<file path="src/rtl/rf_alu_decode_unit.sv">
// Execute-side datapath slice: 32-entry register file (x0 reads zero),
// one-hot selected ALU and a standalone funct3 one-hot decoder.
module rf_alu_decode_unit #(
  parameter int unsigned XLEN   = 32,
  parameter int unsigned REG_AW = 5
) (
  input  logic              clk,
  input  logic              reset,
  input  logic              rf_wen,
  input  logic [REG_AW-1:0] rf_waddr,
  input  logic [XLEN-1:0]   rf_wdata,
  input  logic [REG_AW-1:0] rf_raddr1,
  output logic [XLEN-1:0]   rf_rdata1,
  input  logic [REG_AW-1:0] rf_raddr2,
  output logic [XLEN-1:0]   rf_rdata2,
  input  logic [XLEN-1:0]   alu_src1,
  input  logic [XLEN-1:0]   alu_src2,
  input  logic [2:0]        alu_op,
  output logic [XLEN-1:0]   alu_result,
  input  logic [2:0]        dec_in,
  output logic [7:0]        dec_out
);

  localparam int unsigned NumRegs = 2 ** REG_AW;
  localparam int unsigned ShW     = $clog2(XLEN);

  // ---------------------------------------------------------------------------
  // Register file
  // ---------------------------------------------------------------------------
  logic [XLEN-1:0] regs_q [NumRegs];

  always_ff @(posedge clk or negedge reset) begin
    if (!reset) begin
      for (int i = 0; i < int'(NumRegs); i++) begin
        regs_q[i] <= '0;
      end
    end else if (rf_wen && (rf_waddr != '0)) begin
      regs_q[rf_waddr] <= rf_wdata;
    end
  end

  // No write-through bypass: reads see the pre-edge contents.
  always_comb begin
    rf_rdata1 = (rf_raddr1 == '0) ? '0 : regs_q[rf_raddr1];
    rf_rdata2 = (rf_raddr2 == '0) ? '0 : regs_q[rf_raddr2];
  end

  // ---------------------------------------------------------------------------
  // ALU: every operation is computed, each gated by its one-hot select bit
  // ---------------------------------------------------------------------------
  logic [7:0]      op_onehot;
  logic [ShW-1:0]  shamt;
  logic [XLEN-1:0] res_add, res_sub, res_and, res_or, res_xor;
  logic [XLEN-1:0] res_sll, res_srl, res_sra;

  always_comb begin
    op_onehot = 8'b1 << alu_op;
    shamt     = alu_src2[ShW-1:0];
    res_add   = alu_src1 + alu_src2;
    res_sub   = alu_src1 - alu_src2;
    res_and   = alu_src1 & alu_src2;
    res_or    = alu_src1 | alu_src2;
    res_xor   = alu_src1 ^ alu_src2;
    res_sll   = alu_src1 << shamt;
    res_srl   = alu_src1 >> shamt;
    res_sra   = $unsigned($signed(alu_src1) >>> shamt);
  end

  always_comb begin
    alu_result = '0;
    alu_result = alu_result | ({XLEN{op_onehot[0]}} & res_add);
    alu_result = alu_result | ({XLEN{op_onehot[1]}} & res_sub);
    alu_result = alu_result | ({XLEN{op_onehot[2]}} & res_and);
    alu_result = alu_result | ({XLEN{op_onehot[3]}} & res_or);
    alu_result = alu_result | ({XLEN{op_onehot[4]}} & res_xor);
    alu_result = alu_result | ({XLEN{op_onehot[5]}} & res_sll);
    alu_result = alu_result | ({XLEN{op_onehot[6]}} & res_srl);
    alu_result = alu_result | ({XLEN{op_onehot[7]}} & res_sra);
  end

  // ---------------------------------------------------------------------------
  // funct3 decoder
  // ---------------------------------------------------------------------------
  always_comb begin
    dec_out = 8'b1 << dec_in;
  end

endmodule

</file>
<file path="config.mk">
export PLATFORM = ihp-sg13g2
export DESIGN_NAME = rf_alu_decode_unit
export DESIGN_NICKNAME = d
export VERILOG_FILES = /design/src/rtl/rf_alu_decode_unit.sv
export SDC_FILE = /design/constraint.sdc
export NUM_CORES = 2
export LEC_CHECK = 0
export BUFFER_PORTS_ARGS = -buffer_cell sg13g2_buf_4
export CAP_MARGIN = 15
export CORE_UTILIZATION = 40
export CTS_BUF_LIST = sg13g2_buf_2
export DETAILED_ROUTE_END_ITERATION = 10
export HOLD_SLACK_MARGIN = 0.15
export MAX_ROUTING_LAYER = Metal4
export PLACE_DENSITY = 0.6
export SLEW_MARGIN = 15
export SYNTH_ARGS = -nofsm -noshare
export SYNTH_HDL_FRONTEND = slang
export SYNTH_SLANG_ARGS = --single-unit
</file>
<file path="constraint.sdc">
create_clock -name clk -period 3.67 [get_ports clk]
set_input_delay 0.367 -clock clk [delete_from_list [all_inputs] [get_ports clk]]
set_output_delay 0.367 -clock clk [all_outputs]
set_load 0.02 [all_outputs]
</file>
==> results.md <==
- Status: finished, violations left
- Failing checks: max-fanout violations
- Total negative slack: 0 ns
- Synthesized area per cell: 23.1 µm²
- Core area: 273000 µm²
- Crit-path max FO: 8
- # clock sinks: 992
- Largest net degree at the start of global routing: 17
- Post-Route WL: 274 mm
- Die H: 559 µm
- Placed cell count: 5184
- Combinational Power Share: 19.1%
- TritonCTS buffer count: 313
- CP dominant cell by count: buf_1
- Clock-pin slew on the worst setup and hold paths: 0.07 ns
- CP Data Required Time: 3.30 ns
- WL per Instance: 47.8 µm
- CTS Root Buffer Type: buf_2
- Area Growth Syn to Fin: 8.95%
- I/O pins: 224
- Number of global-route vias before repair: 46500
- Max-fanout violation count: 1
- DRC errors left: 0
- Setup Buffers After CTS: 0
- Final GP Congestion: 0.694
- Iteration count of the initial detailed-routing pass: 5
- Overall Global Routing Usage: 15.1%
- Worst slew pin tran: 1.08 ns
- Critical path's top delay family: buffers and inverters
- Final net count: 5718
- Worst path buffer plus inverter count: 8
- Clock latency on the worst-skew pair: 0.80 ns
- Largest registers: regs_q (992)
- Final hold vios: 0
- Worst EP arrival: 2.91 ns
- Antenna violations before repair: 2
- Non-Filler Instances: 5721
- Cell Int Power: 22.4 mW
- Die Wd: 559 µm
- Clock network power share: 16.9%
- Crit Path Category: input pin to output pin
- Total power: 28.6 mW
- Final antenna-violating net count: 0
- 1st-iter DRT viols: 2801
- Num tapcells: 0
- Max_slew headroom: 56.9%
- Leakage: 10300 nW
- DPL Wire Length: 206 mm
- Crit end category: output pin
- Clock Tree Buf Depth: 4
- Synth top area cells: dfrbpq_1 44%, mux2_1 20%, mux4_1 20%
- Final Max Slew Viols: 0
- Unrepaired setup endpoints after global routing: no
- Area leader, netlist: dfrbpq_1
- Synth Net Count: 4870
- Gr ovfl total: 0
- First-pass GRT wire length: 394 mm
- Switching power: 6.19 mW
- Synth cell types: 39
- Hold Path Class: input pin to flop
- Peak Freq: 305 MHz
- Slowest stage delay, CP: 0.26 ns
- Part of the cycle the worst path needs: 89.3%
- Sequential fraction of design power: 63.9%
- Vias: 43200
- Clock Skew: 0 ns
- Yosys top cell area share: 44.2%
- WHS: 0.314 ns
- Syn. warnings: 1
- Final setup violation count: 0
- MaxCap Viol Count: 0
- CTS tree: done
- Post-synthesis sequential area ratio: 44.2%
- PortBufs: 223
- Crit start category: input pin
- Tmin final: 3.28 ns
- Power Dens Cells: 239 nW/µm²
- # H-tree levels: 6
- Max reg flops: 992
- Initial Util: 40.2%
- CP Cell Sequence: buf_4 > inv_1 > buf_1 > buf_1 > buf_1 > buf_1 > buf_1 > mux2_1 > mux2_1 > o21ai_1 > o21ai_1 > o21ai_1 > nand4_1 > a21o_1 > buf_4
- Post-DR vias/cell: 7.56
- Synth Cell Area: 110000 µm²
- Rows: 138
- Most used DFF post-synth: dfrbpq_1
- Synth Instances: 4750
- Switching part of the total power: 21.6%
- Synth Register Bits: 992
- Slowest-stage cell, CP: buf_1
- Most frequent cells in the layout: 1226 x mux2_1, 992 x dfrbpq_1, 753 x buf_1
- Largest Register: regs_q
- Most common cell after layout, fill and taps aside: mux2_1
- Ratio of cells with drive above 1 in the final layout: 11.8%
- Die area: 313000 µm²
- Worst ir drop on vdd: 4.23 mV
[per-layer routing]
layer / routed length, µm / GRT usage (%)
Metal5: 0 / -
Metal4: 6810 / 0.0486
Metal3: 131000 / 19.1
Metal2: 136000 / 25.2
[kinds of logic after synthesis]
group | synth area share, %
buf+inv | 5.15
xor+xnor | 0.726
mux | 40.3
compound gates | 4.75
simple gates | 4.83
flops | 44.2
[through the flow]
stage / util (%) / area (µm²) / worst slack [ns]
after floorplan: - / 110000 / 1.07
after global placement: 41.9 / 115000 / 0.441
after detailed placement: 41.9 / 115000 / 0.464
after CTS: 43.7 / 119000 / 0.457
after global routing: 43.8 / 120000 / 0.240
final: 43.8 / 120000 / 0.394
[power by group through the flow]
| stage | Combinational (mW) | Sequential (mW) | Clock, mW |
|---|---|---|---|
| 2_1_floorplan | 3.95 | 18.1 | 0 |
| 3_3_place_gp | 5.34 | 18.4 | 0 |
| 3_5_place_dp | 5.37 | 18.5 | 0 |
| 4_1_cts | 5.45 | 18.3 | 4.75 |
| 5_1_grt | 5.85 | 18.4 | 5.28 |
| 6_report | 5.47 | 18.3 | 4.85 |
[worst paths after layout]
kind / slack (ns) / start / endpoint / cells past startpoint
max: 0.39 / alu_src2[1] / alu_result[25] / 15
min: 0.31 / rf_wdata[18] / regs_q[82]$_DFFE_PN0P_ / 4
max reg2reg: 3.21 / regs_q[956]$_DFFE_PN0P_ / regs_q[956]$_DFFE_PN0P_ / 1
min reg2reg: 0.33 / regs_q[425]$_DFFE_PN0P_ / regs_q[425]$_DFFE_PN0P_ / 1
max in group asynchronous: 1.44 / reset / regs_q[19]$_DFFE_PN0P_ / 9
min in group asynchronous: 0.67 / reset / regs_q[613]$_DFFE_PN0P_ / 4
[cells in the mapped netlist (32+ instances only)]
master	count
mux2_1	1226
dfrbpq_1	992
mux4_1	580
buf_1	542
nor2_1	229
o21ai_1	194
nand2_1	154
a21oi_1	125
inv_1	124
a22oi_1	109
nor3_1	50
nand3_1	48
buf_2	47
a221oi_1	45
nand2b_1	32
[final cells by class]
cell class                 count  area, µm²
antenna                        1       5.44
sequential                   992      48600
clock buffer                 337       3060
clock inverter               100        573
multi-input combinational   3010      55700
inverter                     125        686
fill                       15600     153000
timing repair buffer        1156      11200
[timing repair]
action,CTS,global route
hold endpoints to repair,1000,188
resized for setup,0,0
hold buffers,75,24
Note: power is estimated with default switching activity, not from simulation.
